## src/rtl/wb_rr_arbiter.sv

```systemverilog
// wb_rr_arbiter: N-master Wishbone classic round-robin arbiter, grant held for the whole cycle.
// Define WB_ARB_TIMEOUT_EN to force an error on a slave stalled for TIMEOUT_CYCLES strobes.
module wb_rr_arbiter #(
  parameter int NUM_MASTERS    = 4,
  parameter int DATA_WIDTH     = 128,
  parameter int ADDR_WIDTH     = 32,
  parameter int SEL_WIDTH      = DATA_WIDTH / 8,
  parameter int TIMEOUT_CYCLES = 255
) (
  input  logic                              clk,
  input  logic                              rst,
  input  logic [NUM_MASTERS*ADDR_WIDTH-1:0] m_adr_i,
  input  logic [NUM_MASTERS*DATA_WIDTH-1:0] m_dat_i,
  input  logic [NUM_MASTERS-1:0]            m_we_i,
  input  logic [NUM_MASTERS*SEL_WIDTH-1:0]  m_sel_i,
  input  logic [NUM_MASTERS-1:0]            m_stb_i,
  input  logic [NUM_MASTERS-1:0]            m_cyc_i,
  output logic [DATA_WIDTH-1:0]             m_dat_o,
  output logic [NUM_MASTERS-1:0]            m_ack_o,
  output logic [NUM_MASTERS-1:0]            m_err_o,
  output logic [NUM_MASTERS-1:0]            m_rty_o,
  output logic [ADDR_WIDTH-1:0]             s_adr_o,
  output logic [DATA_WIDTH-1:0]             s_dat_o,
  output logic                              s_we_o,
  output logic [SEL_WIDTH-1:0]              s_sel_o,
  output logic                              s_stb_o,
  output logic                              s_cyc_o,
  input  logic [DATA_WIDTH-1:0]             s_dat_i,
  input  logic                              s_ack_i,
  input  logic                              s_err_i,
  input  logic                              s_rty_i,
  output logic [NUM_MASTERS-1:0]            grant_o,
  output logic                              timeout_o
);
  localparam int IW = $clog2(NUM_MASTERS);
`ifdef WB_ARB_TIMEOUT_EN
  typedef enum logic [1:0] {IDLE, GRANTED, RECOVER} state_t;
`else
  typedef enum logic [1:0] {IDLE, GRANTED} state_t;
`endif
  state_t state, state_nxt;
  logic [IW-1:0] last, win, idx;
  logic act, to;
  always_comb begin
    win = last;
    idx = '0;
    // scan from farthest to nearest so the nearest requester after last wins
    for (int k = NUM_MASTERS; k >= 1; k--) begin
      idx = IW'((int'(last) + k) % NUM_MASTERS);
      if (m_cyc_i[idx]) win = idx;
    end
  end
  always_comb begin
    state_nxt = state;
    if (state == IDLE && |m_cyc_i) state_nxt = GRANTED;
    else if (state != IDLE && !m_cyc_i[last]) state_nxt = IDLE;
`ifdef WB_ARB_TIMEOUT_EN
    if (to) state_nxt = RECOVER;
`endif
  end
  always_ff @(posedge clk) begin
    if (rst) begin
      state   <= IDLE;
      grant_o <= '0;
      last    <= IW'(NUM_MASTERS - 1);
    end else begin
      state <= state_nxt;
      if (state == IDLE && |m_cyc_i) begin
        last    <= win;
        grant_o <= NUM_MASTERS'(1) << win;
      end else if (state_nxt == IDLE) grant_o <= '0;
    end
  end
`ifdef WB_ARB_TIMEOUT_EN
  localparam int CW = $clog2(TIMEOUT_CYCLES + 1);
  logic [CW-1:0] cnt;
  logic term;
  assign term = s_ack_i | s_err_i | s_rty_i;
  assign to = act && s_stb_o && !term && cnt == CW'(TIMEOUT_CYCLES - 1);
  always_ff @(posedge clk) begin
    if (rst || !act || term) cnt <= '0;
    else if (s_stb_o) cnt <= cnt + 1'b1;
  end
`else
  assign to = 1'b0;
`endif
  assign act       = state == GRANTED;
  assign timeout_o = to;
  assign s_cyc_o   = act & m_cyc_i[last];
  assign s_stb_o   = act & m_stb_i[last];
  assign s_we_o    = act & m_we_i[last];
  assign s_adr_o   = act ? m_adr_i[last*ADDR_WIDTH +: ADDR_WIDTH] : '0;
  assign s_dat_o   = act ? m_dat_i[last*DATA_WIDTH +: DATA_WIDTH] : '0;
  assign s_sel_o   = act ? m_sel_i[last*SEL_WIDTH +: SEL_WIDTH] : '0;
  assign m_ack_o   = act && s_ack_i ? grant_o : '0;
  assign m_err_o   = act && (s_err_i || to) ? grant_o : '0;
  assign m_rty_o   = act && s_rty_i ? grant_o : '0;
  assign m_dat_o   = s_dat_i;
endmodule

```

## config.mk

```make
export PLATFORM = asap7
export DESIGN_NAME = wb_rr_arbiter
export DESIGN_NICKNAME = d
export VERILOG_FILES = /design/src/rtl/wb_rr_arbiter.sv
export SDC_FILE = /design/constraint.sdc
export NUM_CORES = 1
export LEC_CHECK = 0
export ABC_CLOCK_PERIOD_IN_PS = 250
export BUFFER_PORTS_ARGS = -buffer_cell BUFx2_ASAP7_75t_R
export CORE_AREA = 1 1 39.4 39.6
export CORNER = TC
export DETAILED_ROUTE_END_ITERATION = 10
export DIE_AREA = 0 0 40.4 40.6
export GPL_ROUTABILITY_DRIVEN = 1
export PLACE_DENSITY = 0.42
export SKIP_LAST_GASP = 1
export SLEW_MARGIN = 20
export SYNTH_ARGS = -nofsm -noshare
export SYNTH_HDL_FRONTEND = slang
export SYNTH_SLANG_ARGS = --single-unit
```

## constraint.sdc

```tcl
# times in ps, capacitances in fF
create_clock -name clk -period 250 [get_ports clk]
set_clock_uncertainty 5 [all_clocks]
set_input_delay 50 -clock clk [delete_from_list [all_inputs] [get_ports clk]]
set_output_delay 50 -clock clk [all_outputs]
set_load 2 [all_outputs]
```

==> flow_metrics.env, run 1 <==
export IMPL_status="complete, but fails checks"
export IMPL_violations="setup timing"
export IMPL_cts_hold_buf=0
export IMPL_avgSynthCellArea_um2=0.09046
export IMPL_num_vias=18010
export IMPL_tightest_slew_ps=113.2
export IMPL_drv_slew=0
export IMPL_io_buffers=915
export IMPL_async_flop_share_pct=0
export IMPL_holdWs_ps=39.23
export IMPL_cts_buffers=3
export IMPL_cts_tree="done"
export IMPL_core_area_mm2=0.001470
export IMPL_dieArea_mm2=0.001640
export IMPL_clk_latency_ps=41
export IMPL_first_pass_iters=4
export IMPL_drt_wl_total_mm=11.86
export IMPL_yosys_warnings=1
export IMPL_synthSimpleGateAreaFrac_pct=39.08
export IMPL_synth_comb_area_leader="compound AO/OA/AOI/OAI gates"
export IMPL_synth_adder_area_share_pct=0
export IMPL_arrival_ps=361
export IMPL_max_slew_margin_pct=64.64
export IMPL_synthXorXnorAreaFrac_pct=0
export IMPL_synth_top_area_cell="AND2x2"
export IMPL_drc=0
export IMPL_tns_ps=-28362
export IMPL_layout_setup_ws_ps=-166.3
export IMPL_area_growth_pct=57.86
export IMPL_synth_top_cell_area_share_pct=24.93
export IMPL_min_period_ps=416.3
export IMPL_ys_flop_type="DFFHQNx1"
export IMPL_dp_hpwl_mm=10.38
export IMPL_grt_pass1_wl_mm=14.44
export IMPL_root_buffer="BUFx8"
export IMPL_final_cells=2512
export IMPL_wl_per_cell_um=4.722
export IMPL_fp_dieH_um=40.60
export IMPL_ys_ff_latch=8
export IMPL_cap_viol_max_count=0
export IMPL_grt_overflow_total=0
export IMPL_powerDensity_mw_per_mm2=9151
export IMPL_grt_pass1_vias=15970
export IMPL_crit_required_ps=195
export IMPL_viasPerCell=7.168
export IMPL_antenna_cells=0
export IMPL_synth_common_cells="AND2x2 (362), AO21x1 (359), BUFx2 (228), OR2x2 (179), OA211x2 (178)"
export IMPL_ys_top_cells_by_area="AND2x2 (25%), AO21x1 (25%), OA211x2 (16%)"
export IMPL_peakVddDrop_v=0.001701
export IMPL_cts_buffer_depth=2
export IMPL_dp_cells=2481
export IMPL_htreeDepth=1
export IMPL_yosysSeqAreaShare_pct=1.837
export IMPL_hold_viol=0
export IMPL_drt_iter0_drc=337
export IMPL_rsz0062_at_grt="true"
export IMPL_rows=142
export IMPL_synthDistinctLibCells=27
export IMPL_setup_viol=199
export IMPL_nets=3007
export IMPL_power_uw=1835
export IMPL_gp_congestion=0.6171
export IMPL_drive_gt1_share_pct=81.12
export IMPL_die_w_um=40.40
export IMPL_finalCritPeriodShare_pct=166.5
export IMPL_worstSetupPathType="flop to output pin"
export IMPL_synth_fp_nets=2253
export IMPL_crit_fanout=43
export IMPL_yosysMostFrequentCell="AND2x2"
export IMPL_grt_max_degree=65
export IMPL_worst_setup_path_end_kind="output pin"
export IMPL_critPathLaunchType="flop"
export IMPL_synth_compound_area_share_pct=42.72
export IMPL_ios=1173
export IMPL_clk_pin_slew_ps=10
export IMPL_ant_nets=0
export IMPL_max_freq_ghz=2.402
export IMPL_syn_inst=1404
export IMPL_initial_utilization_pct=8.640
export IMPL_p_leak_uw=0.2021
export IMPL_hold_path_class="input pin to flop"
export IMPL_clock_sinks=8
export IMPL_syn_area_um2=127.0
export IMPL_grt_use_total_pct=8.024
## cells by family (layout without fill, tap and decap cells)
logic type / Yosys count / count (layout)
AO/OA/AOI/OAI: 552 / 552
buffers and inverters: 277 / 1029
flip-flops: 8 / 8
other: 1 / 1
AND/OR/NAND/NOR: 566 / 566
## layer usage
metal,up-vias,track usage [%],part of all wire [%],routed length [um]
M1,6206,-,-,-
M2,8928,14.75,32,3817
M3,1882,12.40,36,4257
M4,851,6.935,18,2143
M5,116,5.763,12,1467
M6,22,1.185,1.5,173
M7,-,0,0.017,2
## worst max-delay path: stages (launching register included)
cell	delay [ps]
DFFHQNx3	78
BUFx16f	30
BUFx3	24
BUFx12f	22
AND2x4	34
AO21x1	21
OR2x2	23
OA211x2	39
BUFx2	26
## state kept, by name, indices dropped and copies added (netlist names)
signal / flops
state: 2
grant_o: 4
last: 2
## cell usage in the layout, fill, tap and decap left out, types with 4 or more instances in the layout
cell / Yosys / final
BUFx6f: 2 / 32
AND2x4: 0 / 6
BUFx12f: 0 / 17
BUFx10: 0 / 4
BUFx3: 35 / 39
OR2x2: 179 / 179
AO21x1: 359 / 358
AO32x1: 4 / 4
OA211x2: 178 / 178
BUFx4f: 3 / 11
DFFHQNx1: 8 / 6
BUFx2: 228 / 907
AND3x1: 16 / 16
AND2x2: 362 / 356
BUFx8: 0 / 5
INVx1: 8 / 7
## final timing paths
path              startpoint     endpoint  slack, ps  cells past startpoint
setup reg to reg     last[1]   grant_o[0]        -67                      6
setup / recovery     last[1]  s_sel_o[13]       -166                      8
hold reg to reg     state[1]     state[1]         76                      3
hold / removal           rst     state[0]         39                      3
## stage by stage
stage	cell area [um^2]	utilization (%)	setup WS, ps
after floorplan	128.1	-	-30.72
after global placement	193.1	13.14	-108.2
after detailed placement	193.1	13.14	-114.9
after CTS	196.1	13.34	-154.7
after global routing	200.5	13.64	-171.8
final	200.5	13.64	-166.3
## final cells by class
cell class / instances / area (um^2)
Timing Repair inverter: 1 / 0.1166
Sequential cell: 8 / 2.391
Clock buffer: 3 / 0.5249
Multi-Input combinational cell: 1118 / 104.2
Tap cell: 356 / 10.38
Tie cell: 1 / 0.04374
Timing Repair Buffer: 1016 / 82.17
Fill cell: 6354 / 1269
Inverter: 9 / 0.6124
## report_power, final
part	switching (uW)	internal, uW
Combinational	784	947
Sequential	4.34	45.1
Clock	13.6	40.4
Total	802	1030
## repair_timing
item                                    CTS  global route
pin swaps                                 0             6
gates resized for setup                  37            41
cloned                                    7            12
setup buffers                             1             8
endpoints found under the setup margin  199           199
Power figures use the tool's default switching activity.
==> inputs of run 2 (changes only) <==
--- a/config.mk
+++ b/config.mk
@@ -5,14 +5,15 @@
 export SDC_FILE = /design/constraint.sdc
 export NUM_CORES = 1
 export LEC_CHECK = 0
-export ABC_CLOCK_PERIOD_IN_PS = 250
+export ABC_CLOCK_PERIOD_IN_PS = 435
 export BUFFER_PORTS_ARGS = -buffer_cell BUFx2_ASAP7_75t_R
 export CORE_AREA = 1 1 39.4 39.6
 export CORNER = TC
 export DETAILED_ROUTE_END_ITERATION = 10
 export DIE_AREA = 0 0 40.4 40.6
 export GPL_ROUTABILITY_DRIVEN = 1
-export PLACE_DENSITY = 0.42
+export PLACE_DENSITY = 0.41
+export REMOVE_ABC_BUFFERS = 1
 export SKIP_LAST_GASP = 1
 export SLEW_MARGIN = 20
 export SYNTH_ARGS = -nofsm -noshare
==> constraint.sdc (replaced) <==
# times in ps, capacitances in fF
create_clock -name clk -period 435 [get_ports clk]
set_clock_uncertainty 5 [all_clocks]
set_input_delay 65.25 -clock clk [delete_from_list [all_inputs] [get_ports clk]]
set_output_delay 65.25 -clock clk [all_outputs]
set_load 2 [all_outputs]
==> run 2 against run 1 <==
Compared with the run above:
- the flow now finishes without violations
- cell count shrank 1.4%
- core utilization shrank 0.42 points
- critical path depth shrank 1
- first-iteration DRC count grew 11%
- wire length grew 17%
- die area is the same
- via count grew 1.2%
- setup slack gained 170 ps
- non-clock buffer count shrank 36
- sequential cell count is the same
- combinational power shrank 46%
- critical path type unchanged
- largest power group unchanged
- highest routed layer unchanged
==> flow_metrics.env, run 2 (synthesis gave the netlist of run 1 again) <==
export IMPL_status="complete, no violations"
export IMPL_drv_slew=0
export IMPL_final_common_cell="BUFx2"
export IMPL_min_period_ps=432.5
export IMPL_top_register="grant_o"
export IMPL_cts_tree="done"
export IMPL_crit_family="buffers and inverters"
export IMPL_layout_setup_ws_ps=2.527
export IMPL_dp_cells=2461
export IMPL_rsz0062_at_grt="true"
export IMPL_grt_overflow_total=0
export IMPL_ant_nets=0
export IMPL_max_freq_ghz=2.312
export IMPL_antenna_cells=0
export IMPL_dieArea_mm2=0.001640
export IMPL_cp_num_buf_inv=4
export IMPL_grt_pass1_wl_mm=16.53
export IMPL_fill_cells=6295
export IMPL_hold_path_class="input pin to flop"
export IMPL_ios=1173
export IMPL_final_cells=2476
export IMPL_most_common_layout_cells="BUFx2 (915), AND2x2 (362), AO21x1 (359)"
export IMPL_arrival_ps=362
export IMPL_cts_buffers=3
export IMPL_rows=142
export IMPL_cap_viol_max_count=0
export IMPL_wl_per_cell_um=5.586
export IMPL_powerDensity_mw_per_mm2=5133
export IMPL_io_buffers=915
export IMPL_critPathLaunchType="flop"
export IMPL_num_vias=18230
export IMPL_hold_viol=0
export IMPL_initial_utilization_pct=8.640
export IMPL_fp_dieH_um=40.60
export IMPL_htreeDepth=1
export IMPL_grt_max_degree=74
export IMPL_die_w_um=40.40
export IMPL_viasPerCell=7.361
export IMPL_nets=2970
export IMPL_first_pass_iters=4
export IMPL_worstSetupPathType="flop to output pin"
export IMPL_pre_cts_ws_ps=34.39
export IMPL_largest_reg_flops=4
export IMPL_dp_hpwl_mm=12.21
export IMPL_core_area_mm2=0.001470
export IMPL_clk_pin_slew_ps=13
export IMPL_holdWs_ps=52.93
export IMPL_gp_congestion=0.7242
export IMPL_cts_buffer_depth=2
export IMPL_area_growth_pct=53.00
export IMPL_drt_wl_total_mm=13.83
export IMPL_clk_latency_ps=44
export IMPL_grt_use_total_pct=9.426
export IMPL_worst_setup_path_end_kind="output pin"
export IMPL_drive_gt1_share_pct=80.75
export IMPL_path_cells="BUFx6f, CKINVDCx12, BUFx12f, AO21x1, OR2x2, OA211x2, BUFx2"
export IMPL_drc=0
export IMPL_drt_iter0_drc=374
export IMPL_crit_fanout=34
export IMPL_peakVddDrop_v=0.0009811
export IMPL_critical_path_max_stage_delay_ps=66
export IMPL_p_leak_uw=0.1906
export IMPL_crit_required_ps=365
export IMPL_finalCritPeriodShare_pct=99.42
export IMPL_root_buffer="BUFx8"
export IMPL_setup_viol=0
export IMPL_grt_pass1_vias=15790
export IMPL_cp_slowest_cell="DFFHQNx3"
export IMPL_tightest_slew_ps=139.1
export IMPL_max_slew_margin_pct=56.52
export IMPL_clock_sinks=8
export IMPL_reg_top3="grant_o (4), last (2), state (2)"
## run 2: cell count changes in the layout (fill, tap and decap cells not counted), moves of 3 or more
cell / before / now
BUFx12f: 17 / 10
BUFx4f: 11 / 4
BUFx6f: 32 / 22
BUFx2: 907 / 915
AND2x2: 356 / 362
BUFx3: 39 / 25
AND2x4: 6 / 0
BUFx10: 4 / 1
## run 2: worst paths after layout
check	start	end	slack, ps	cells after the start
max	last[1]	s_dat_o[122]	3	7
min	rst	state[0]	53	3
max reg2reg	last[1]	grant_o[1]	86	6
min reg2reg	state[1]	state[1]	72	2
## run 2: layout make-up
cell class / instances / area, um^2 / share of cell area (%)
flip-flops and latches: 8 / 2.391 / 1.230
inverters: 9 / 0.7727 / 0.3977
multi-input cells: 1118 / 103.9 / 53.46
well taps: 356 / 10.38 / 5.342
tie cells: 1 / 0.04374 / 0.02251
clock buffers: 4 / 0.5978 / 0.3076
repair buffers: 980 / 76.25 / 39.24
## run 2: routing by layer
| metal | share of wire, % | vias up | GRT usage (%) | routed length, um |
|---|---|---|---|---|
| M5 | 9.5 | 152 | 5.103 | 1318 |
| M3 | 32 | 2173 | 12.81 | 4371 |
| M2 | 27 | 8878 | 14.71 | 3748 |
| M6 | 3.4 | 22 | 3.247 | 466 |
| M4 | 28 | 869 | 13.75 | 3917 |
| M7 | 0.065 | - | 0.05030 | 9 |
| M1 | - | 6133 | - | - |
## run 2: power by group
part	switching, uW	internal [uW]
Clock	11.4	25.6
Sequential	3.94	25.9
Combinational	423	508
Total	438	559
## run 2: per-stage QoR
step	setup TNS [ps]	total power, uW	instance area [um^2]	utilization (%)
after floorplan	-307568	676.5	106.7	-
after global placement	0	943.3	190.3	12.95
after detailed placement	0	940.8	190.3	12.95
after CTS	-34.54	982.7	191.1	13.00
after global routing	-1382	1046	194.3	13.22
final	0	997.4	194.3	13.22
## run 2: worst register-to-register path, stage by stage, from the launching register on
cell and delay, ps:
DFFHQNx3 72, BUFx6f 28, CKINVDCx12 38, BUFx4f 75, AO211x2 47, AND4x1 40, AO32x1 31
## run 2: timing repair
action | 4_1_cts | 5_1_grt
hold buffers | 0 | 0
setup endpoints to repair | 63 | 161
gates cloned | 0 | 8
pin swaps | 1 | 3
setup buffers | 0 | 3
gates resized for setup | 6 | 34
==> inputs of run 3 (changes only) <==
--- a/config.mk
+++ b/config.mk
@@ -5,7 +5,7 @@
 export SDC_FILE = /design/constraint.sdc
 export NUM_CORES = 1
 export LEC_CHECK = 0
-export ABC_CLOCK_PERIOD_IN_PS = 435
+export ABC_CLOCK_PERIOD_IN_PS = 536
 export BUFFER_PORTS_ARGS = -buffer_cell BUFx2_ASAP7_75t_R
 export CORE_AREA = 1 1 39.4 39.6
 export CORNER = TC
==> constraint.sdc (replaced) <==
# times in ps, capacitances in fF
create_clock -name clk -period 536 [get_ports clk]
set_clock_uncertainty 5 [all_clocks]
set_input_delay 80.4 -clock clk [delete_from_list [all_inputs] [get_ports clk]]
set_output_delay 80.4 -clock clk [all_outputs]
set_load 2 [all_outputs]
==> run 3 against run 2 <==
Compared with the run above:
- setup slack improved by 41 ps
- sequential share of layout area hardly changed
- core utilization down 0.28 points
- critical path type unchanged
==> flow_metrics.env, run 3 (synthesis gave the netlist of run 1 again) <==
export IMPL_status="complete, no violations"
export IMPL_cap_viol_max_count=0
export IMPL_cts_buffer_depth=2
export IMPL_critical_path_max_stage_delay_ps=97
export IMPL_max_freq_ghz=2.032
export IMPL_powerDensity_mw_per_mm2=4135
export IMPL_dieArea_mm2=0.001640
export IMPL_htreeDepth=1
export IMPL_top_register="grant_o"
export IMPL_timing_rr_end="grant_o[0]"
export IMPL_r2r_setup_slack_ps=182
export IMPL_clk_pin_slew_ps=12
export IMPL_cts_buffers=3
export IMPL_path_cells="BUFx3, AND2x2, AO21x1, OR2x2, OA211x2, BUFx2"
export IMPL_crit_family="flip-flops"
export IMPL_reg2regPathDepth=6
export IMPL_area_growth_pct=49.77
export IMPL_drive_gt1_share_pct=80.57
export IMPL_drv_slew=0
export IMPL_grt_max_degree=105
export IMPL_wl_per_cell_um=5.883
export IMPL_reg_top3="grant_o (4), last (2), state (2)"
export IMPL_cp_slowest_cell="DFFHQNx3"
export IMPL_holdWs_ps=67.68
export IMPL_whs_endpoint="state[1]"
export IMPL_rsz0062_at_grt="false"
export IMPL_ant_nets=0
export IMPL_clk_latency_ps=44
export IMPL_most_common_layout_cells="BUFx2 (916), AND2x2 (362), AO21x1 (359)"
export IMPL_rr_startpoint="last[1]"
export IMPL_io_buffers=915
export IMPL_cp_num_buf_inv=2
export IMPL_final_core_util_pct=12.94
export IMPL_min_period_ps=492.2
export IMPL_hp_start="rst"
export IMPL_root_buffer="BUFx8"
export IMPL_antenna_cells=0
export IMPL_regArea_um2=2.391
export IMPL_post_cts_resized=0
export IMPL_drt_wl_total_mm=14.45
export IMPL_peakVddDrop_v=0.0008666
export IMPL_drt_iter0_drc=317
export IMPL_arrival_ps=407
export IMPL_first_pass_iters=4
export IMPL_critPathLaunchType="flop"
export IMPL_gp_congestion=0.7034
export IMPL_hold_viol=0
export IMPL_viasPerCell=7.380
export IMPL_worst_setup_path_end_kind="output pin"
export IMPL_critPathLaunch="last[1]"
export IMPL_grt_pass1_wl_mm=17.43
export IMPL_die_w_um=40.40
export IMPL_tns_ps=0
export IMPL_p_leak_uw=0.1835
export IMPL_cts_hold_buf=0
export IMPL_finalCritPeriodShare_pct=91.82
export IMPL_fill_cells=6348
export IMPL_layout_setup_ws_ps=43.82
export IMPL_dp_hpwl_mm=12.90
export IMPL_grt_use_total_pct=10.01
export IMPL_pre_cts_ws_ps=101.3
export IMPL_grt_pass1_vias=16070
export IMPL_tightest_slew_ps=204.1
export IMPL_max_slew_margin_pct=36.23
export IMPL_grt_overflow_total=0
export IMPL_ios=1173
export IMPL_core_area_mm2=0.001470
export IMPL_crit_fanout=47
export IMPL_num_vias=18130
export IMPL_cts_tree="done"
export IMPL_drc=0
export IMPL_largest_reg_flops=4
export IMPL_postCtsSetupBuffers=0
export IMPL_worstSetupPathType="flop to output pin"
export IMPL_fp_dieH_um=40.60
export IMPL_rows=142
export IMPL_hold_path_class="input pin to flop"
export IMPL_crit_required_ps=451
export IMPL_initial_utilization_pct=8.640
export IMPL_setup_viol=0
export IMPL_final_common_cell="BUFx2"
export IMPL_hold_depth=3
export IMPL_clock_sinks=8
export IMPL_nets=2950
export IMPL_multiInputGateArea_um2=103.9
[run 3: how the worst max path moves through the flow]
stage,end,cells past startpoint
2_1_floorplan,s_adr_o[0],4
3_3_place_gp,s_dat_o[41],7
3_5_place_dp,s_dat_o[41],7
4_1_cts,s_dat_o[41],7
5_1_grt,s_dat_o[41],7
6_report,s_dat_o[106],6
[run 3: per-stage QoR]
stage               total power [uW]  instances  area, um^2
floorplan                      549.1       1136       106.7
finish                         786.6       2456       190.2
global route                   828.2       2456       190.2
CTS                            795.8       2454       189.5
detailed placement             764.5       2450       188.9
global placement               769.3       2450       188.9
[run 3: area by class of cell]
type / instances / share of cell area [%]
tie: 1 / 0.02300
timing repair buffer: 960 / 38.03
sequential: 8 / 1.257
inverter: 9 / 0.3066
tap: 356 / 5.458
clock buffer: 4 / 0.3143
multi-input combinational: 1118 / 54.61
[run 3: where the power goes]
group          switching, uW  internal [uW]  leakage [uW]
Sequential              2.87           21.0       0.00199
Clock                   8.86           20.7      0.000784
Combinational            339            394         0.181
Total                    350            436         0.184
[run 3: metal layers]
metal / wire, um / part of all wire, % / GRT usage [%] / up-vias
M7: 9 / 0.062 / 0.05366 / -
M6: 445 / 3.1 / 3.118 / 20
M5: 1328 / 9.2 / 5.190 / 144
M4: 3547 / 25 / 12.42 / 786
M3: 4353 / 30 / 13.03 / 2159
M2: 4764 / 33 / 18.68 / 8923
M1: - / - / - / 6093
[run 3: worst min-delay path: cells and delay by family]
family | cells | cell delay (ps)
simple gates | 1 | 19
buf+inv | 2 | 29
